==> src/rtl/fp_div_seq_if.sv <==
// rtl/fp_div_seq_if.sv - start/busy/done handshake, operands, quotient and flags of fp_div_seq
//
// Signals:
//   start                    request, sampled by the divider only while idle
//   a, b                     dividend and divisor (W = 1+EXP_W+MAN_W bits)
//   result                   quotient, held until the next accepted start
//   busy, done               busy outside IDLE; done is a one-cycle result-valid pulse
//   div_by_zero, invalid,
//   overflow, underflow      exception flags, valid with done and held afterwards
// Modports: master (requester side), slave (divider side).
interface fp_div_seq_if #(
    parameter int EXP_W = 8,
    parameter int MAN_W = 23
);
    localparam int W = 1 + EXP_W + MAN_W;

    logic         start;
    logic [W-1:0] a;
    logic [W-1:0] b;
    logic [W-1:0] result;
    logic         busy;
    logic         done;
    logic         div_by_zero;
    logic         invalid;
    logic         overflow;
    logic         underflow;

    modport master (
        output start, a, b,
        input  result, busy, done, div_by_zero, invalid, overflow, underflow
    );

    modport slave (
        input  start, a, b,
        output result, busy, done, div_by_zero, invalid, overflow, underflow
    );
endinterface

==> src/rtl/fp_div_seq.sv <==
// rtl/fp_div_seq.sv - multi-cycle IEEE-754 divider, restoring mantissa divide, RNE, flush-to-zero
//
// Ports:
//   clk   rising-edge clock
//   rst   synchronous active-high reset; aborts any operation in flight
//   bus   fp_div_seq_if.slave: start/a/b in; result/busy/done and the
//         div_by_zero/invalid/overflow/underflow flags out
// Normal operands finish MAN_W+5 edges after the start-sampling edge,
// special operands after 2.
module fp_div_seq #(
    parameter int EXP_W = 8,
    parameter int MAN_W = 23
) (
    input  logic         clk,
    input  logic         rst,
    fp_div_seq_if.slave  bus
);
    localparam int W    = 1 + EXP_W + MAN_W;
    localparam int BIAS = (1 << (EXP_W - 1)) - 1;
    localparam int QW   = MAN_W + 3;            // quotient bits: integer, MAN_W fraction, guard, extra
    localparam int RW   = MAN_W + 2;            // remainder stays below 2*den
    localparam int XW   = EXP_W + 2;            // signed working exponent
    localparam int CW   = $clog2(MAN_W + 4);

    localparam logic signed [XW-1:0] EXP_MAX = XW'((1 << EXP_W) - 1);

    typedef enum logic [2:0] {
        S_IDLE,
        S_PREP,
        S_DIV,
        S_NORM,
        S_DONE
    } state_t;

    state_t                  state_q, state_d;
    logic [W-1:0]            a_q, a_d, b_q, b_d;
    logic [RW-1:0]           rem_q, rem_d;
    logic [MAN_W:0]          den_q, den_d;
    logic [QW-1:0]           q_q, q_d;
    logic signed [XW-1:0]    exp_q, exp_d;
    logic [CW-1:0]           cnt_q, cnt_d;
    logic                    sign_q, sign_d;
    logic [W-1:0]            result_q, result_d;
    logic                    dz_q, dz_d, inv_q, inv_d, ovf_q, ovf_d, unf_q, unf_d;

    // operand fields
    logic [EXP_W-1:0]        ea, eb;
    logic [MAN_W-1:0]        fa, fb;
    logic                    a_zero, b_zero, a_inf, b_inf, a_nan, b_nan;

    // one restoring-division step, shared by PREP (first bit) and DIV
    logic [RW-1:0]           step_in, step_sub, step_next;
    logic [MAN_W:0]          step_den;
    logic                    step_ge;

    // normalise/round
    logic                    norm_hi, norm_guard, norm_sticky, norm_inc;
    logic [MAN_W-1:0]        norm_frac;
    logic [MAN_W:0]          norm_rnd;
    logic signed [XW-1:0]    norm_exp;

    assign ea = a_q[W-2 -: EXP_W];
    assign eb = b_q[W-2 -: EXP_W];
    assign fa = a_q[MAN_W-1:0];
    assign fb = b_q[MAN_W-1:0];

    // exponent 0 covers denormals too, so they are flushed to zero here
    assign a_zero = (ea == '0);
    assign b_zero = (eb == '0);
    assign a_inf  = (ea == '1) && (fa == '0);
    assign b_inf  = (eb == '1) && (fb == '0);
    assign a_nan  = (ea == '1) && (fa != '0);
    assign b_nan  = (eb == '1) && (fb != '0);

    always_comb begin
        // PREP produces the first quotient bit directly from the hidden-bit
        // mantissas so that DIV needs only MAN_W+2 further cycles.
        step_in   = (state_q == S_PREP) ? {2'b01, fa} : rem_q;
        step_den  = (state_q == S_PREP) ? {1'b1, fb}  : den_q;
        step_ge   = (step_in >= {1'b0, step_den});
        step_sub  = step_ge ? (step_in - {1'b0, step_den}) : step_in;
        step_next = step_sub << 1;

        // quotient lies in (0.5, 2): either bit QW-1 or QW-2 is the leading one
        norm_hi     = q_q[QW-1];
        norm_frac   = norm_hi ? q_q[MAN_W+1:2] : q_q[MAN_W:1];
        norm_guard  = norm_hi ? q_q[1] : q_q[0];
        norm_sticky = (norm_hi & q_q[0]) | (rem_q != '0);
        norm_inc    = norm_guard & (norm_sticky | norm_frac[0]);
        norm_rnd    = {1'b0, norm_frac} + {{MAN_W{1'b0}}, norm_inc};
        // a fraction carry-out leaves norm_rnd[MAN_W-1:0] all zero, which is
        // exactly the mantissa of the next binade
        norm_exp    = exp_q
                    - $signed({{(XW-1){1'b0}}, ~norm_hi})
                    + $signed({{(XW-1){1'b0}}, norm_rnd[MAN_W]});

        state_d  = state_q;
        a_d      = a_q;
        b_d      = b_q;
        rem_d    = rem_q;
        den_d    = den_q;
        q_d      = q_q;
        exp_d    = exp_q;
        cnt_d    = cnt_q;
        sign_d   = sign_q;
        result_d = result_q;
        dz_d     = dz_q;
        inv_d    = inv_q;
        ovf_d    = ovf_q;
        unf_d    = unf_q;

        case (state_q)
            S_IDLE: begin
                if (bus.start) begin
                    a_d     = bus.a;
                    b_d     = bus.b;
                    dz_d    = 1'b0;
                    inv_d   = 1'b0;
                    ovf_d   = 1'b0;
                    unf_d   = 1'b0;
                    state_d = S_PREP;
                end
            end
            S_PREP: begin
                sign_d  = a_q[W-1] ^ b_q[W-1];
                state_d = S_DONE;
                if (a_nan || b_nan || (a_zero && b_zero) || (a_inf && b_inf)) begin
                    result_d = {1'b0, {EXP_W{1'b1}}, 1'b1, {(MAN_W-1){1'b0}}};
                    inv_d    = 1'b1;
                end else if (a_inf) begin
                    result_d = {sign_d, {EXP_W{1'b1}}, {MAN_W{1'b0}}};
                end else if (b_inf) begin
                    result_d = {sign_d, {(W-1){1'b0}}};
                end else if (b_zero) begin
                    result_d = {sign_d, {EXP_W{1'b1}}, {MAN_W{1'b0}}};
                    dz_d     = 1'b1;
                end else if (a_zero) begin
                    result_d = {sign_d, {(W-1){1'b0}}};
                end else begin
                    den_d   = {1'b1, fb};
                    exp_d   = XW'(ea) - XW'(eb) + XW'(BIAS);
                    q_d     = {step_ge, {(QW-1){1'b0}}};
                    rem_d   = step_next;
                    cnt_d   = CW'(1);
                    state_d = S_DIV;
                end
            end
            S_DIV: begin
                q_d   = q_q | ({{(QW-1){1'b0}}, step_ge} << (CW'(QW - 1) - cnt_q));
                rem_d = step_next;
                cnt_d = cnt_q + CW'(1);
                if (cnt_q == CW'(MAN_W + 2)) begin
                    state_d = S_NORM;
                end
            end
            S_NORM: begin
                state_d = S_DONE;
                if (norm_exp >= EXP_MAX) begin
                    result_d = {sign_q, {EXP_W{1'b1}}, {MAN_W{1'b0}}};
                    ovf_d    = 1'b1;
                end else if (norm_exp[XW-1] || (norm_exp == '0)) begin
                    result_d = {sign_q, {(W-1){1'b0}}};
                    unf_d    = 1'b1;
                end else begin
                    result_d = {sign_q, norm_exp[EXP_W-1:0], norm_rnd[MAN_W-1:0]};
                end
            end
            S_DONE: begin
                state_d = S_IDLE;
            end
            default: begin
                state_d = S_IDLE;
            end
        endcase
    end

    always_ff @(posedge clk) begin
        if (rst) begin
            state_q  <= S_IDLE;
            a_q      <= '0;
            b_q      <= '0;
            rem_q    <= '0;
            den_q    <= '0;
            q_q      <= '0;
            exp_q    <= '0;
            cnt_q    <= '0;
            sign_q   <= 1'b0;
            result_q <= '0;
            dz_q     <= 1'b0;
            inv_q    <= 1'b0;
            ovf_q    <= 1'b0;
            unf_q    <= 1'b0;
        end else begin
            state_q  <= state_d;
            a_q      <= a_d;
            b_q      <= b_d;
            rem_q    <= rem_d;
            den_q    <= den_d;
            q_q      <= q_d;
            exp_q    <= exp_d;
            cnt_q    <= cnt_d;
            sign_q   <= sign_d;
            result_q <= result_d;
            dz_q     <= dz_d;
            inv_q    <= inv_d;
            ovf_q    <= ovf_d;
            unf_q    <= unf_d;
        end
    end

    assign bus.result      = result_q;
    assign bus.busy        = (state_q != S_IDLE);
    assign bus.done        = (state_q == S_DONE);
    assign bus.div_by_zero = dz_q;
    assign bus.invalid     = inv_q;
    assign bus.overflow    = ovf_q;
    assign bus.underflow   = unf_q;
endmodule
==> src/flat_wrapper.sv <==
// flat-port wrapper written by rule: the top's interface ports become plain ports
module fp_div_seq_flat 
#(
    parameter int EXP_W = 8,
    parameter int MAN_W = 23
)
  (clk, rst, bus_start, bus_a, bus_b, bus_result, bus_busy, bus_done, bus_div_by_zero, bus_invalid, bus_overflow, bus_underflow);
  fp_div_seq_if #(.EXP_W(EXP_W), .MAN_W(MAN_W)) bus_i ();
  input  logic clk;
  input  logic rst;
  input wire logic [$bits(bus_i.start)-1:0] bus_start;
  input wire logic [$bits(bus_i.a)-1:0] bus_a;
  input wire logic [$bits(bus_i.b)-1:0] bus_b;
  output wire logic [$bits(bus_i.result)-1:0] bus_result;
  output wire logic [$bits(bus_i.busy)-1:0] bus_busy;
  output wire logic [$bits(bus_i.done)-1:0] bus_done;
  output wire logic [$bits(bus_i.div_by_zero)-1:0] bus_div_by_zero;
  output wire logic [$bits(bus_i.invalid)-1:0] bus_invalid;
  output wire logic [$bits(bus_i.overflow)-1:0] bus_overflow;
  output wire logic [$bits(bus_i.underflow)-1:0] bus_underflow;
  assign bus_i.start = bus_start;
  assign bus_i.a = bus_a;
  assign bus_i.b = bus_b;
  assign bus_result = bus_i.result;
  assign bus_busy = bus_i.busy;
  assign bus_done = bus_i.done;
  assign bus_div_by_zero = bus_i.div_by_zero;
  assign bus_invalid = bus_i.invalid;
  assign bus_overflow = bus_i.overflow;
  assign bus_underflow = bus_i.underflow;
  fp_div_seq #(.EXP_W(EXP_W), .MAN_W(MAN_W)) u_core (.clk(clk), .rst(rst), .bus(bus_i));
endmodule
==> config.mk <==
export PLATFORM = ihp-sg13g2
export DESIGN_NAME = fp_div_seq_flat
export DESIGN_NICKNAME = d
export VERILOG_FILES = /design/src/rtl/fp_div_seq_if.sv /design/src/rtl/fp_div_seq.sv /design/src/flat_wrapper.sv
export SDC_FILE = /design/constraint.sdc
export NUM_CORES = 1
export LEC_CHECK = 0
export ABC_AREA = 1
export BUFFER_PORTS_ARGS = -buffer_cell sg13g2_buf_2
export CAP_MARGIN = 30
export CORE_MARGIN = 25
export CORE_UTILIZATION = 60
export CTS_CLUSTER_DIAMETER = 150
export DETAILED_ROUTE_END_ITERATION = 7
export PLACE_DENSITY_LB_ADDON = 0.2
export REMOVE_ABC_BUFFERS = 1
export SYNTH_ARGS = -nofsm -noshare
export SYNTH_HDL_FRONTEND = slang
export SYNTH_SLANG_ARGS = --single-unit
==> constraint.sdc <==
create_clock -name clk -period 9.1 [get_ports clk]
set_input_delay 1.82 -clock clk [delete_from_list [all_inputs] [get_ports clk]]
set_output_delay 1.82 -clock clk [all_outputs]
set_load 0.02 [all_outputs]
==> ihp-sg13g2_excerpts/config.mk <==
# Some lines of ihp-sg13g2/config.mk
# A value set with ?= is a default, which the design's own settings replace.
export DONT_USE_CELLS += \
sg13g2_lgcp_1 \
sg13g2_sighold \
sg13g2_slgcp_1 \
sg13g2_dfrbp_2
export IO_PLACER_V ?= Metal2
export IO_PLACER_H ?= Metal3
export CORE_MARGIN ?= 17.5
export PLACE_DENSITY ?= 0.65
export MIN_ROUTING_LAYER    ?= Metal2
export MAX_ROUTING_LAYER    ?= Metal5
==> ihp-sg13g2_excerpts/tech.lef <==
# Some lines of ihp-sg13g2/lef/sg13g2_tech.lef
LAYER Metal2
  TYPE ROUTING ;
  DIRECTION VERTICAL ;
  PITCH 0.48 ;
  WIDTH 0.20 ;
END Metal2
LAYER Metal3
  TYPE ROUTING ;
  DIRECTION HORIZONTAL ;
  PITCH 0.42 ;
  WIDTH 0.20 ;
END Metal3
LAYER Metal4
  TYPE ROUTING ;
  DIRECTION VERTICAL ;
  PITCH 0.48 ;
  WIDTH 0.20 ;
END Metal4
LAYER Metal5
  TYPE ROUTING ;
  DIRECTION HORIZONTAL ;
  PITCH 0.42 ;
  WIDTH 0.20 ;
END Metal5
# Some lines of ihp-sg13g2/lef/sg13g2_stdcell.lef
SITE CoreSite
  CLASS CORE ;
  SIZE 0.48 BY 3.78 ;
END CoreSite
==> ihp-sg13g2_excerpts/setRC.tcl <==
# Some lines of ihp-sg13g2/setRC.tcl
# Resistance in kohm and capacitance in pF, per um of wire. Final timing uses extracted values instead.
set_layer_rc -layer Metal2 -resistance 2.53519E-03 -capacitance 1.69121E-04
set_layer_rc -layer Metal3 -resistance 1.54329E-03 -capacitance 1.82832E-04
set_layer_rc -layer Metal4 -resistance 6.31424E-04 -capacitance 1.66454E-04
set_layer_rc -layer Metal5 -resistance 6.84051E-04 -capacitance 8.57431E-05
set_wire_rc -signal -resistance 2.07259E-03 -capacitance 1.73072E-04
set_wire_rc -clock -resistance 2.48603E-03 -capacitance 1.44812E-04
==> ihp-sg13g2_excerpts/cells.lib <==
/* Parts of the Liberty data used for synthesis and timing (excerpt, values as in the source). It
   holds, for a selection of cell families, the type with the most instances after synthesis of run
   1. It also covers part of the worst setup path after synthesis of run 1. Delay tables are given
   for some arcs of that path, cut to the rows and columns near its slews and loads. Everything else
   is left out. */
/* ihp-sg13g2/lib/sg13g2_stdcell_typ_1p20V_25C.lib */
library (sg13g2_stdcell_typ_1p20V_25C) {
  delay_model : table_lookup;
  capacitive_load_unit (1,pf);
  leakage_power_unit : "1pW";
  time_unit : "1ns";
  voltage_unit : "1V";
  nom_temperature : 25;
  nom_voltage : 1.2;
  operating_conditions (sg13g2_stdcell_typ_1p20V_25C) {
    process : 1;
    temperature : 25;
    voltage : 1.2;
  }
  lu_table_template (TIMING_DELAY_7x7ds1) {
    variable_1 : input_net_transition;
    variable_2 : total_output_net_capacitance;
  }
  cell (sg13g2_a21oi_1) {
    area : 9.072;
    cell_leakage_power : 114.477;
    pin (Y) {
      direction : "output";
      function : "!((A1*A2)+B1)";
      timing () {
        related_pin : "A1";
        timing_sense : negative_unate;
        timing_type : combinational;
        cell_rise (TIMING_DELAY_7x7ds1) {
          index_1 ("0.0186, 0.0966");
          index_2 ("0.001, 0.0234");
          values ( \
            "0.0469102, 0.178703", \
            "0.0726478, 0.211162" \
          );
        }
      }
    }
    pin (A1) {
      direction : "input";
      capacitance : 0.00301392;
    }
    pin (A2) {
      direction : "input";
      capacitance : 0.00304949;
    }
    pin (B1) {
      direction : "input";
      capacitance : 0.00287829;
    }
  }
  cell (sg13g2_buf_8) {
    area : 23.5872;
    pin (X) {
      direction : "output";
      function : "A";
      timing () {
        related_pin : "A";
        timing_sense : positive_unate;
        timing_type : combinational;
        cell_rise (TIMING_DELAY_7x7ds1) {
          index_1 ("0.0186, 0.0966, 0.174");
          index_2 ("0.001, 0.1872");
          values ( \
            "0.0558704, 0.128711", \
            "0.0936785, 0.167695", \
            "0.118276, 0.194256" \
          );
        }
      }
    }
    pin (A) {
      direction : "input";
      capacitance : 0.00856578;
    }
  }
  cell (sg13g2_dfrbpq_1) {
    area : 48.9888;
    cell_leakage_power : 510.516;
    pin (Q) {
      direction : "output";
      function : "IQ";
      timing () {
        related_pin : "CLK";
        timing_sense : non_unate;
        timing_type : rising_edge;
        cell_rise (TIMING_DELAY_7x7ds1) {
          index_1 ("0.0186, 0.0966, 0.174");
          index_2 ("0.001, 0.0234, 0.039");
          values ( \
            "0.156312, 0.221556, 0.264872", \
            "0.193883, 0.259702, 0.303134", \
            "0.219552, 0.28525, 0.328671" \
          );
        }
      }
    }
    pin (CLK) {
      direction : "input";
      capacitance : 0.00276968;
    }
    pin (D) {
      direction : "input";
      capacitance : 0.00141962;
    }
    pin (RESET_B) {
      direction : "input";
      capacitance : 0.00508666;
    }
    ff (IQ,IQN) {
      clear : "RESET_B'";
      clocked_on : "CLK";
      next_state : "D";
    }
  }
  cell (sg13g2_inv_1) {
    area : 5.4432;
    cell_leakage_power : 63.0032;
    pin (Y) {
      direction : "output";
      function : "!(A)";
    }
    pin (A) {
      direction : "input";
      capacitance : 0.00286745;
    }
  }
  cell (sg13g2_nand2_1) {
    area : 7.2576;
    cell_leakage_power : 81.2456;
    pin (Y) {
      direction : "output";
      function : "!(A*B)";
    }
    pin (A) {
      direction : "input";
      capacitance : 0.00288593;
    }
    pin (B) {
      direction : "input";
      capacitance : 0.00297812;
    }
  }
  cell (sg13g2_nand2b_1) {
    area : 9.072;
    pin (Y) {
      direction : "output";
      function : "!(!A_N*B)";
      timing () {
        related_pin : "B";
        timing_sense : negative_unate;
        timing_type : combinational;
        cell_rise (TIMING_DELAY_7x7ds1) {
          index_1 ("0.0186, 0.0966");
          index_2 ("0.001, 0.0234, 0.039");
          values ( \
            "0.0261567, 0.0904872, 0.133911", \
            "0.0523392, 0.133828, 0.178331" \
          );
        }
      }
    }
    pin (A_N) {
      direction : "input";
      capacitance : 0.00224218;
    }
    pin (B) {
      direction : "input";
      capacitance : 0.00302537;
    }
  }
  cell (sg13g2_nor2_2) {
    area : 10.8864;
    pin (Y) {
      direction : "output";
      function : "!(A+B)";
      timing () {
        related_pin : "B";
        timing_sense : negative_unate;
        timing_type : combinational;
        cell_rise (TIMING_DELAY_7x7ds1) {
          index_1 ("0.0966, 0.174");
          index_2 ("0.001, 0.0234, 0.039");
          values ( \
            "0.0515849, 0.133242, 0.179925", \
            "0.062146, 0.161613, 0.212425" \
          );
        }
      }
    }
    pin (A) {
      direction : "input";
      capacitance : 0.00580332;
    }
    pin (B) {
      direction : "input";
      capacitance : 0.00560432;
    }
  }
  cell (sg13g2_o21ai_1) {
    area : 9.072;
    cell_leakage_power : 126.64;
    pin (Y) {
      direction : "output";
      function : "!((A1+A2)*B1)";
      timing () {
        related_pin : "A1";
        timing_sense : negative_unate;
        timing_type : combinational;
        cell_fall (TIMING_DELAY_7x7ds1) {
          index_1 ("0.0186, 0.0966, 0.174");
          index_2 ("0.001, 0.0234, 0.039");
          values ( \
            "0.0463427, 0.141384, 0.206096", \
            "0.0732122, 0.176555, 0.241735", \
            "0.089886, 0.206298, 0.274053" \
          );
        }
      }
    }
    pin (A1) {
      direction : "input";
      capacitance : 0.00337155;
    }
    pin (A2) {
      direction : "input";
      capacitance : 0.0033406;
    }
    pin (B1) {
      direction : "input";
      capacitance : 0.00320963;
    }
  }
}
The excerpt's cells in the synthesized netlist of run 1:

Cells by type
* a21oi_1: number 261, area 2367.8 µm²
* nand2_1: number 227, area 1647.5 µm²
* o21ai_1: number 214, area 1941.4 µm²
* dfrbpq_1: number 193, area 9454.8 µm²
* inv_1: number 171, area 930.8 µm²
* nand2b_1: number 32, area 290.3 µm²
* buf_8: number 3, area 70.8 µm²
* nor2_2: number 2, area 21.8 µm²
* other types (21): number 461, area 4370.8 µm²
* all cells: number 1564, area 21096.0 µm²

Worst setup path after synthesis of run 1, arc by arc:

No wires, ideal clock.

* kind: register to register
* clock arrival at the launching flip-flop: 0.0000 ns

Arcs
* dfrbpq_1: pins CLK->Q, transitions rise->rise, slew at the input 0.0000 ns, output load 0.0260 pF, cell delay 0.2196 ns, output arrival 0.2196 ns
* buf_8: pins A->X, transitions rise->rise, slew at the input 0.1135 ns, output load 0.0297 pF, cell delay 0.1105 ns, output arrival 0.3301 ns
* o21ai_1: pins A1->Y, transitions rise->fall, slew at the input 0.0324 ns, output load 0.0090 pF, cell delay 0.0857 ns, output arrival 0.4158 ns
* nor3_2: pins B->Y, transitions fall->rise, slew at the input 0.0728 ns, output load 0.0109 pF, cell delay 0.1268 ns, output arrival 0.5427 ns
* nand4_1: pins A->Y, transitions rise->fall, slew at the input 0.1082 ns, output load 0.0158 pF, cell delay 0.2109 ns, output arrival 0.7536 ns
* nor3_2: pins C->Y, transitions fall->rise, slew at the input 0.2113 ns, output load 0.0136 pF, cell delay 0.1540 ns, output arrival 0.9076 ns
* nand4_1: pins A->Y, transitions rise->fall, slew at the input 0.1449 ns, output load 0.0158 pF, cell delay 0.2243 ns, output arrival 1.1320 ns
* nor3_2: pins C->Y, transitions fall->rise, slew at the input 0.2160 ns, output load 0.0139 pF, cell delay 0.1570 ns, output arrival 1.2890 ns
* nand4_1: pins A->Y, transitions rise->fall, slew at the input 0.1477 ns, output load 0.0136 pF, cell delay 0.2059 ns, output arrival 1.4948 ns
* nor3_2: pins C->Y, transitions fall->rise, slew at the input 0.1946 ns, output load 0.0110 pF, cell delay 0.1377 ns, output arrival 1.6326 ns
* nand4_1: pins A->Y, transitions rise->fall, slew at the input 0.1282 ns, output load 0.0036 pF, cell delay 0.1126 ns, output arrival 1.7452 ns
* buf_4: pins A->X, transitions fall->fall, slew at the input 0.0932 ns, output load 0.0193 pF, cell delay 0.1110 ns, output arrival 1.8563 ns
* (+3 left out)
* nand3_1: pins A->Y, transitions rise->fall, slew at the input 0.0448 ns, output load 0.0055 pF, cell delay 0.0806 ns, output arrival 2.2044 ns
* nand2_2: pins A->Y, transitions fall->rise, slew at the input 0.0853 ns, output load 0.0110 pF, cell delay 0.0552 ns, output arrival 2.2595 ns
* nand2_1: pins A->Y, transitions rise->fall, slew at the input 0.0447 ns, output load 0.0055 pF, cell delay 0.0579 ns, output arrival 2.3174 ns
* nand2_2: pins A->Y, transitions fall->rise, slew at the input 0.0544 ns, output load 0.0058 pF, cell delay 0.0371 ns, output arrival 2.3546 ns
* nand2_1: pins A->Y, transitions rise->fall, slew at the input 0.0290 ns, output load 0.0029 pF, cell delay 0.0414 ns, output arrival 2.3960 ns
* nand2b_1: pins B->Y, transitions fall->rise, slew at the input 0.0325 ns, output load 0.0058 pF, cell delay 0.0454 ns, output arrival 2.4414 ns
* nand3_1: pins A->Y, transitions rise->fall, slew at the input 0.0406 ns, output load 0.0113 pF, cell delay 0.1155 ns, output arrival 2.5569 ns
* nor2_2: pins B->Y, transitions fall->rise, slew at the input 0.1182 ns, output load 0.0126 pF, cell delay 0.0993 ns, output arrival 2.6562 ns
* buf_8: pins A->X, transitions rise->rise, slew at the input 0.0846 ns, output load 0.0350 pF, cell delay 0.1013 ns, output arrival 2.7575 ns
* buf_8: pins A->X, transitions rise->rise, slew at the input 0.0336 ns, output load 0.0292 pF, cell delay 0.0742 ns, output arrival 2.8317 ns
* nand3_1: pins A->Y, transitions rise->fall, slew at the input 0.0286 ns, output load 0.0030 pF, cell delay 0.0598 ns, output arrival 2.8914 ns
* a21oi_1: pins A1->Y, transitions fall->rise, slew at the input 0.0544 ns, output load 0.0014 pF, cell delay 0.0612 ns, output arrival 2.9526 ns

* arrival time: 2.9526 ns
* required time: 8.9738 ns
* path slack: 6.0212 ns

==> reports/qor.csv, run 1 <==
stage,metric,value,unit
floorplan,# rows,49,
worst_setup_path,Critical Path Max Stage Delay,0.33,ns
sta,final period demand of the worst path,4.412,ns
drt,Metal4 WL post-DR,1.486,mm
clock_network,CTS tree,done,
worst_setup_path,R2R Setup Slk,4.69,ns
drt,vias per cell,5.592,
layout,fillers,1686,
logic_synthesis,complex-gate fraction of the synthesized area,21.02,%
drt,Remaining DRCs,0,
clock_network,Max Root-Sink Buffers,3,
sta,final setup TNS,0,ns
global_route,GRT Util Overall,9.436,%
place,Placer Congestion,0.4941,
global_route,first-pass GRT wire length,64.35,mm
worst_setup_path,"most used cell, CP",buf_1,
worst_setup_path,critical setup path kind,reg -> reg,
global_route,vias in the first global route,10745,
logic_synthesis,post-synthesis xor/xnor area fraction,4.679,%
floorplan,height of the die,237.5,um
drt,Wirelength per Cell,20.51,um
logic_synthesis,Syn Inst Count,1564,
floorplan,die width,237.5,um
sta,clk_skew,0.006762,ns
job,max_cap viols,0,
worst_setup_path,Worst Path Arrival,4.65,ns
drt,via count,10826,
worst_setup_path,CP Capture Type,flop,
sta,Final Cycle Share,48.48,%
drt,DR iter-0 viols,470,
layout,number of diodes,0,
worst_hold_path,worst min path class,reg -> reg,
clock_network,worst skew pair latency,0.37,ns
power,PwrDens,169.3,nW/um^2
worst_setup_path,CP Buf/Inv Count,6,
logic_synthesis,Synth Area per Inst,13.49,sq um
sta,worst slew pin tran,0.5035,ns
drt,Metal2 wire length,21.62,mm
logic_synthesis,multiplexer area fraction after synthesis,0,%
worst_setup_path,Crit-path slowest cell,nand4_1,
layout,"most common cell after layout, fill and taps aside",a21oi_1,
clock_network,Num CTS Buffers,49,
clock_network,H-tree depth,5,
place,post-placement setup slack,4.739,ns
clock_network,Sink Count,193,
layout,FF/Latch Area,9455,sq um
worst_setup_path,Startpoint Class,flop,
sta,Max Slew Vio Count,0,
floorplan,Top Ports,105,
sta,# setup viols final,0,
floorplan,Initial Util,61.00,%
place,post-placement cell count,1886,
global_route,total congestion overflow,0,
layout,share of cells above drive strength 1,8.678,%
worst_setup_path,critical path's top delay family,simple AND/OR/NAND/NOR gates,
sta,final hold violations,0,
power,Leak,722.0,nW
sta,worst rel slew slack,79.92,%
drt,Metal3 routed WL,16.58,mm
sta,RSZ-0062 raised after global routing,false,
power,Max IR drop VDD,0.003349,V
logic_synthesis,"area fraction in and, or, nand and nor cells after synthesis",21.39,%
drt,post-route ant nets,0,
logic_synthesis,mapped cell area,21100,sq um
layout,area grow syn2layout,18.70,%
clock_network,postcts setup bufs,0,
worst_setup_path,Worst Path Required,9.34,ns
layout,Finished Layout Cells,1936,
worst_setup_path,crit path max fanout,8,
sta,max-fanout violation count,1,
logic_synthesis,sequential area share after synthesis,44.82,%
clock_network,hold buffers post-CTS,0,
clock_network,PostCTS Resize Cnt,0,
outcome,violated checks,fanout limit,
place,Detailed Place HPWL,31.67,mm
layout,fin nets,2004,
layout,area of the multi-input gates,9934,sq um
floorplan,n_taps,0,
layout,most frequent cells in the layout,"a21oi_1, nand2_1, o21ai_1",
logic_synthesis,synth warn,1,
logic_synthesis,main combinational cell family by area after synthesis,simple AND/OR/NAND/NOR gates,
clock_network,Worst-path clk slew,0.03,ns
place,Port Buffer Count,104,
logic_synthesis,Unique masters post-synth,29,
sta,worst setup margin,4.688,ns
drt,Pre-antenna DRT Iters,4,
outcome,status,"complete, but fails checks",
global_route,initial antenna violation count,0,
sta,Fmax,0.2267,GHz
global_route,pin count of the biggest net entering global routing,17,
drt,WL final,39.71,mm
clock_network,CTS root buf,buf_8,
floorplan,die area,56410,sq um
logic_synthesis,"FF+latch count, synth",193,
floorplan,Core Box Area,34580,sq um
==> per-stage QoR <==
step                area [sq um]  total power [mW]  hold WS [ns]  utilization (%)
finish                     25040             4.240        0.2807            72.40
global route               25040             4.547        0.2929            72.40
CTS                        25040             4.236        0.2756            72.40
detailed placement         23530             3.442        0.2676            68.04
global placement           23530             3.385        0.2623            68.04
floorplan                  21730             2.981        0.2508                -
==> path summary, 6_finish.rpt <==
path,startpoint,endpoint,depth (start not counted)
max,u_core.q_q[25]$_SDFFE_PP0P_,u_core.bus.result[14]$_SDFFE_PP0P_,28
min,u_core.state_q[0]$_SDFFE_PP0P_,u_core.state_q[0]$_SDFFE_PP0P_,1
max reg2reg,u_core.q_q[25]$_SDFFE_PP0P_,u_core.bus.result[14]$_SDFFE_PP0P_,28
min reg2reg,u_core.state_q[0]$_SDFFE_PP0P_,u_core.state_q[0]$_SDFFE_PP0P_,1
==> state kept, by name, indices dropped and copies added, names as in the netlist <==
register,count
u_core.a_q,32
u_core.sign_q,1
u_core.bus.underflow,1
u_core.state_q,3
u_core.bus.result,32
u_core.b_q,32
u_core.q_q,26
u_core.rem_q,24
u_core.exp_q,10
u_core.cnt_q,5
u_core.bus.overflow,1
u_core.den_q,24
u_core.bus.invalid,1
u_core.bus.div_by_zero,1
==> cell type report <==
| cell class | count | area share (%) |
|---|---|---|
| clock buffers | 49 | 6.007 |
| inverters | 172 | 3.761 |
| flip-flops and latches | 193 | 37.76 |
| multi-input cells | 1106 | 39.67 |
| tie cells | 193 | 5.594 |
| repair buffers | 222 | 7.188 |
| clock inverters | 1 | 0.02174 |
==> power by group <==
part / switching, mW / internal (mW)
Sequential: 0.0934 / 1.45
Combinational: 1.24 / 0.685
Clock: 0.256 / 0.522
==> metal layers <==
| layer | share of wire, % | GRT usage [%] | up-vias |
|---|---|---|---|
| Metal5 | 0.045 | 0 | - |
| Metal4 | 3.7 | 0.09382 | 4 |
| Metal3 | 42 | 13.98 | 283 |
| Metal2 | 54 | 24.86 | 4666 |
| Metal1 | - | - | 5873 |
==> worst reg2reg max path, delay by kind of cell (launching register included) <==
kind | cells | stage delay, ns
and+or+nand+nor | 20 | 2.94
buffers and inverters | 6 | 0.85
DFF | 1 | 0.28
AOI/OAI and AO/OA | 2 | 0.23
==> cells in the mapped netlist <==
cell	instances	area share [%]
tiehi	1	0.034
buf_4	5	0.34
nor2b_1	30	1.3
xnor2_1	52	3.6
nand2_1	227	7.8
a22oi_1	2	0.10
nor4_1	18	0.93
dfrbpq_1	193	45
xor2_1	16	1.1
nor2_2	2	0.10
buf_1	81	2.8
nor3_2	5	0.39
nand4_1	15	0.77
a221oi_1	1	0.069
buf_8	3	0.34
nor2_1	115	4.0
nand2_2	7	0.36
o21ai_1	214	9.2
buf_2	3	0.13
and2_1	2	0.086
inv_1	171	4.4
nor3_1	38	1.6
nand3_1	58	2.5
and3_1	1	0.060
inv_4	1	0.052
a21oi_1	261	11
nand2b_1	32	1.4
or2_1	3	0.13
a21o_1	7	0.42
==> cells by family after synthesis <==
group	Yosys count
AND/OR/NAND/NOR	553
AO/OA/AOI/OAI	485
buffers and inverters	264
flip-flops	193
XOR/XNOR	68
other	1
No activity file was read; power rests on OpenSTA's default activity.
==> inputs of run 2 (changes only) <==
Clock period 9.1 ns to 4.31 ns, I/O delays scaled along.
==> run 2 against run 1 <==
The flow still finishes with violations (fanout limit). Maximum frequency up 14%. Total power grew 110%. Flip-flop and latch count unchanged. Core utilization is 0.19 points higher. Register-to-register slack got worse by 4.3 ns. Non-clock buffer count is 9 higher. Die area unchanged. Worst setup slack worse by 4.3 ns. Critical endpoint is now u_core.bus.result[28]$_SDFFE_PP0P_.
==> reports/qor.csv, run 2 (synthesized netlist as in run 1, its figures left out) <==
stage,metric,value,unit
outcome,status,"complete, but fails checks",
outcome,violated checks,fanout limit,
layout,number of diodes,0,
global_route,pin count of the biggest net entering global routing,17,
layout,fin nets,2013,
global_route,vias in the first global route,10909,
sta,worst slew pin tran,0.5460,ns
drt,Metal2 wire length,22.02,mm
layout,"most common cell after layout, fill and taps aside",a21oi_1,
layout,Final Cell Area,25110,sq um
clock_network,CTS tree,done,
clock_network,worst skew pair latency,0.37,ns
clock_network,postcts setup bufs,0,
global_route,total congestion overflow,0,
worst_setup_path,critical path's top delay family,simple AND/OR/NAND/NOR gates,
worst_setup_path,crit path max fanout,8,
worst_setup_path,"most used cell, CP",buf_1,
floorplan,Top Ports,105,
sta,Final Cycle Share,89.89,%
global_route,first-pass GRT wire length,66.22,mm
floorplan,height of the die,237.5,um
drt,Wirelength per Cell,20.82,um
worst_setup_path,Crit-path slowest cell,nand4_1,
drt,via count,10987,
clock_network,hold buffers post-CTS,0,
worst_setup_path,critical setup path kind,reg -> reg,
sta,Max Slew Vio Count,0,
place,Placer Congestion,0.4958,
clock_network,PostCTS Resize Cnt,0,
power,PwrDens,358.3,nW/um^2
floorplan,die area,56410,sq um
floorplan,Initial Util,61.00,%
floorplan,Core Box Area,34580,sq um
sta,worst rel slew slack,78.23,%
sta,clk_skew,0.004773,ns
layout,area grow syn2layout,19.02,%
drt,Remaining DRCs,0,
clock_network,H-tree depth,5,
drt,Pre-antenna DRT Iters,4,
clock_network,CTS root buf,buf_8,
layout,most frequent cells in the layout,"a21oi_1, nand2_1, o21ai_1",
floorplan,n_taps,0,
sta,worst setup margin,0.4359,ns
sta,final period demand of the worst path,3.874,ns
worst_hold_path,worst min path class,reg -> reg,
job,max_cap viols,0,
place,Detailed Place HPWL,32.24,mm
drt,vias per cell,5.649,
worst_setup_path,CP Capture Type,flop,
clock_network,Sink Count,193,
worst_setup_path,Critical Path Max Stage Delay,0.25,ns
sta,RSZ-0062 raised after global routing,false,
power,Leak,716.3,nW
worst_setup_path,Worst Path Arrival,4.12,ns
layout,share of cells above drive strength 1,8.689,%
worst_setup_path,Worst Path Required,4.55,ns
layout,Finished Layout Cells,1945,
place,post-placement setup slack,0.5215,ns
power,Pwr Total,8.996,mW
sta,Fmax,0.2581,GHz
drt,Metal4 WL post-DR,1.337,mm
clock_network,Worst-path clk slew,0.03,ns
sta,final hold violations,0,
place,Port Buffer Count,104,
worst_setup_path,CP Buf/Inv Count,6,
sta,final setup TNS,0,ns
sta,max-fanout violation count,1,
floorplan,# rows,49,
power,Max IR drop VDD,0.01007,V
drt,post-route ant nets,0,
drt,Metal3 routed WL,17.14,mm
drt,DR iter-0 viols,553,
global_route,GRT Util Overall,9.788,%
worst_setup_path,Startpoint Class,flop,
place,Post-DP Area,23600,sq um
clock_network,Num CTS Buffers,49,
sta,# setup viols final,0,
clock_network,Max Root-Sink Buffers,3,
global_route,initial antenna violation count,0,
place,post-placement cell count,1895,
floorplan,die width,237.5,um
drt,WL final,40.50,mm
run 2: final cells by class:
cell class	count	area, sq um
multi-input combinational	1106	9934
fill	1707	9477
sequential	193	9455
timing repair buffer	231	1867
clock buffer	49	1504
tie	193	1401
inverter	172	941.7
clock inverter	1	5.443
run 2: stage by stage:
| step | utilization [%] | hold WS (ns) |
|---|---|---|
| floorplan | - | 0.2508 |
| global placement | 68.23 | 0.2612 |
| detailed placement | 68.23 | 0.2696 |
| CTS | 72.60 | 0.2773 |
| global route | 72.60 | 0.3051 |
| finish | 72.60 | 0.2800 |
run 2: where the power goes:
part / internal [mW] / total (mW) / switching (mW)
logic: 1.45 / 4.09 / 2.65
registers: 3.06 / 3.26 / 0.200
clock network: 1.10 / 1.65 / 0.543
total: 5.61 / 9.00 / 3.39
run 2: worst register-to-register path: cells and delay by family (launching register included):
kind	cells	stage delay, ns
DFF	1	0.19
and+or+nand+nor	20	2.46
AOI/OAI and AO/OA	2	0.22
buffers and inverters	6	0.87
run 2: metal layers:
| layer | GRT usage (%) | vias to the layer above | share of wire, % |
|---|---|---|---|
| Metal5 | 0 | - | 0 |
| Metal4 | 0.1016 | 0 | 3.3 |
| Metal3 | 14.84 | 236 | 42 |
| Metal2 | 25.35 | 4836 | 54 |
| Metal1 | - | 5915 | - |
run 2: path summary, 6_finish.rpt:
path	depth (start not counted)	start	slack, ns	to
worst max-delay path	28	u_core.q_q[25]$_SDFFE_PP0P_	0.44	u_core.bus.result[28]$_SDFFE_PP0P_
worst min-delay path	1	u_core.state_q[0]$_SDFFE_PP0P_	0.28	u_core.state_q[0]$_SDFFE_PP0P_
worst max register to register	28	u_core.q_q[25]$_SDFFE_PP0P_	0.44	u_core.bus.result[28]$_SDFFE_PP0P_
worst min register to register	1	u_core.state_q[0]$_SDFFE_PP0P_	0.28	u_core.state_q[0]$_SDFFE_PP0P_
==> inputs of run 3 (changes only) <==
Settings changed: CORE_UTILIZATION 60 to 55, SLEW_MARGIN set to 20.
Clock period 4.31 ns to 3.1 ns, I/O delays scaled along.
==> run 3 against run 2 <==
The run still ends with fanout limit unresolved. Global-route usage shrank 0.80 points. Via count grew 3.0%. Flip-flop and latch count is the same. Total power grew 55%. Hold slack gained 0.026 ns. Design area grew 5.4%. Critical path depth grew 1. Final cell count grew 5.4%. Sequential share of layout area shrank 1.8 points. Clock-buffer cell count is the same. Largest cell class unchanged. Highest routed layer is now Metal5.
==> reports/qor.csv, run 3 (synthesized netlist as in run 1, its figures left out) <==
stage,metric,value,unit
sta,clk_skew,0.01017,ns
clock_network,CTS tree,done,
job,max_cap viols,0,
power,PwrDens,526.7,nW/um^2
worst_setup_path,Critical Path Max Stage Delay,0.23,ns
floorplan,Core Box Area,37660,sq um
layout,area of the multi-input gates,10180,sq um
place,Port Buffer Count,104,
global_route,GRT Util Overall,8.989,%
worst_setup_path,Worst Path Arrival,3.31,ns
worst_setup_path,CP Capture Type,flop,
power,Max IR drop VDD,0.02298,V
layout,number of diodes,0,
sta,Final Cycle Share,98.51,%
clock_network,Num CTS Buffers,49,
layout,post-layout util,70.26,%
worst_setup_path,"most used cell, CP",nor3_2,
outcome,status,"complete, but fails checks",
global_route,first-pass GRT wire length,67.33,mm
worst_setup_path,Crit-path slowest cell,dfrbpq_2,
sta,final setup TNS,0,ns
place,Post-DP Area,24270,sq um
worst_setup_path,Worst Path Required,3.36,ns
sta,Max Slew Vio Count,0,
clock_network,CTS root buf,buf_8,
layout,most frequent cells in the layout,"a21oi_1, o21ai_1, nand2_1, buf_1, tiehi",
drt,Pre-antenna DRT Iters,5,
floorplan,height of the die,245.8,um
clock_network,Worst-path clk slew,0.03,ns
clock_network,Sink Count,193,
clock_network,Max Root-Sink Buffers,3,
place,Placer Congestion,0.5114,
global_route,pin count of the biggest net entering global routing,17,
global_route,initial antenna violation count,0,
worst_setup_path,reg2reg path depth,29,
layout,fin nets,2119,
global_route,vias in the first global route,11111,
drt,Remaining DRCs,0,
layout,FF/Latch Area,9477,sq um
drt,WL final,42.21,mm
sta,worst slew pin tran,0.3096,ns
worst_hold_path,WHS Path Cells,2,
sta,worst rel slew slack,87.65,%
drt,Wirelength per Cell,20.58,um
sta,RSZ-0062 raised after global routing,true,
worst_setup_path,crit path max fanout,8,
floorplan,die area,60440,sq um
floorplan,Top Ports,105,
layout,Final Cell Area,26460,sq um
sta,Fmax,0.3275,GHz
sta,final hold violations,0,
worst_setup_path,critical setup path kind,reg -> reg,
floorplan,Initial Util,56.01,%
sta,# setup viols final,0,
layout,area grow syn2layout,25.42,%
drt,vias per cell,5.518,
power,Leak,840.0,nW
worst_setup_path,Startpoint Class,flop,
floorplan,die width,245.8,um
worst_hold_path,worst min path class,reg -> reg,
layout,share of cells above drive strength 1,13.41,%
global_route,total congestion overflow,0,
outcome,violated checks,fanout limit,
layout,fillers,1897,
drt,via count,11318,
drt,DR iter-0 viols,687,
floorplan,# rows,51,
layout,"most common cell after layout, fill and taps aside",a21oi_1,
place,Detailed Place HPWL,32.63,mm
clock_network,hold buffers post-CTS,0,
drt,post-route ant nets,0,
clock_network,H-tree depth,5,
sta,final period demand of the worst path,3.054,ns
floorplan,n_taps,0,
clock_network,worst skew pair latency,0.38,ns
sta,max-fanout violation count,1,
run 3: cell types whose count changed in the layout (fill, tap and decap cells not counted), sizes merged:
cell,previous run,this run
buf,280,386
run 3: through the flow:
stage	total power, mW	worst slack (ns)	instances	hold WS, ns
6_report	13.94	0.04625	2051	0.3058
4_1_cts	13.29	0.004756	2022	0.2824
2_1_floorplan	8.733	-2.947	1664	0.2508
3_3_place_gp	10.61	-0.08221	1966	0.2632
5_1_grt	14.90	-0.1673	2051	0.3162
3_5_place_dp	10.77	-0.1395	1966	0.2729
run 3: where the power goes:
part	internal (mW)	total, mW	switching, mW
registers	4.26	4.52	0.261
clock network	1.53	2.29	0.756
logic	2.98	7.13	4.14
run 3: path summary, 6_finish.rpt:
check                                                        start                            endpoint  slack [ns]
worst max-delay path                   u_core.q_q[25]$_SDFFE_PP0P_  u_core.bus.result[27]$_SDFFE_PP0P_        0.05
worst max register to register         u_core.q_q[25]$_SDFFE_PP0P_  u_core.bus.result[27]$_SDFFE_PP0P_        0.05
worst min-delay path            u_core.bus.result[10]$_SDFFE_PP0P_  u_core.bus.result[10]$_SDFFE_PP0P_        0.31
worst min register to register  u_core.bus.result[10]$_SDFFE_PP0P_  u_core.bus.result[10]$_SDFFE_PP0P_        0.31
run 3: area by class of cell:
type / instances / area share (%)
flip-flops and latches: 193 / 35.82
tie cells: 193 / 5.294
clock buffers: 49 / 5.685
multi-input cells: 1106 / 38.46
clock inverters: 1 / 0.02057
repair buffers: 337 / 11.13
inverters: 172 / 3.593
run 3: repair_timing:
action,in CTS,in global routing
endpoints found under the hold margin,0,0
pin swaps,3,18
setup buffers,6,29
setup endpoints to repair,46,83
gates resized for setup,12,81
run 3: worst max-delay path, delay by kind of cell, from the launching register on:
family,cells,cell delay [ns]
AOI/OAI and AO/OA,2,0.12
DFF,1,0.23
and+or+nand+nor,20,1.91
buffers and inverters,7,0.70
run 3: per-layer routing:
layer / wire [um] / up-vias / part of all wire (%) / track usage, %
Metal1: - / 6108 / - / -
Metal2: 23360 / 4957 / 55 / 23.31
Metal3: 17530 / 251 / 42 / 13.64
Metal4: 1317 / 2 / 3.1 / 0.02119
Metal5: 3 / - / 0.0071 / 0
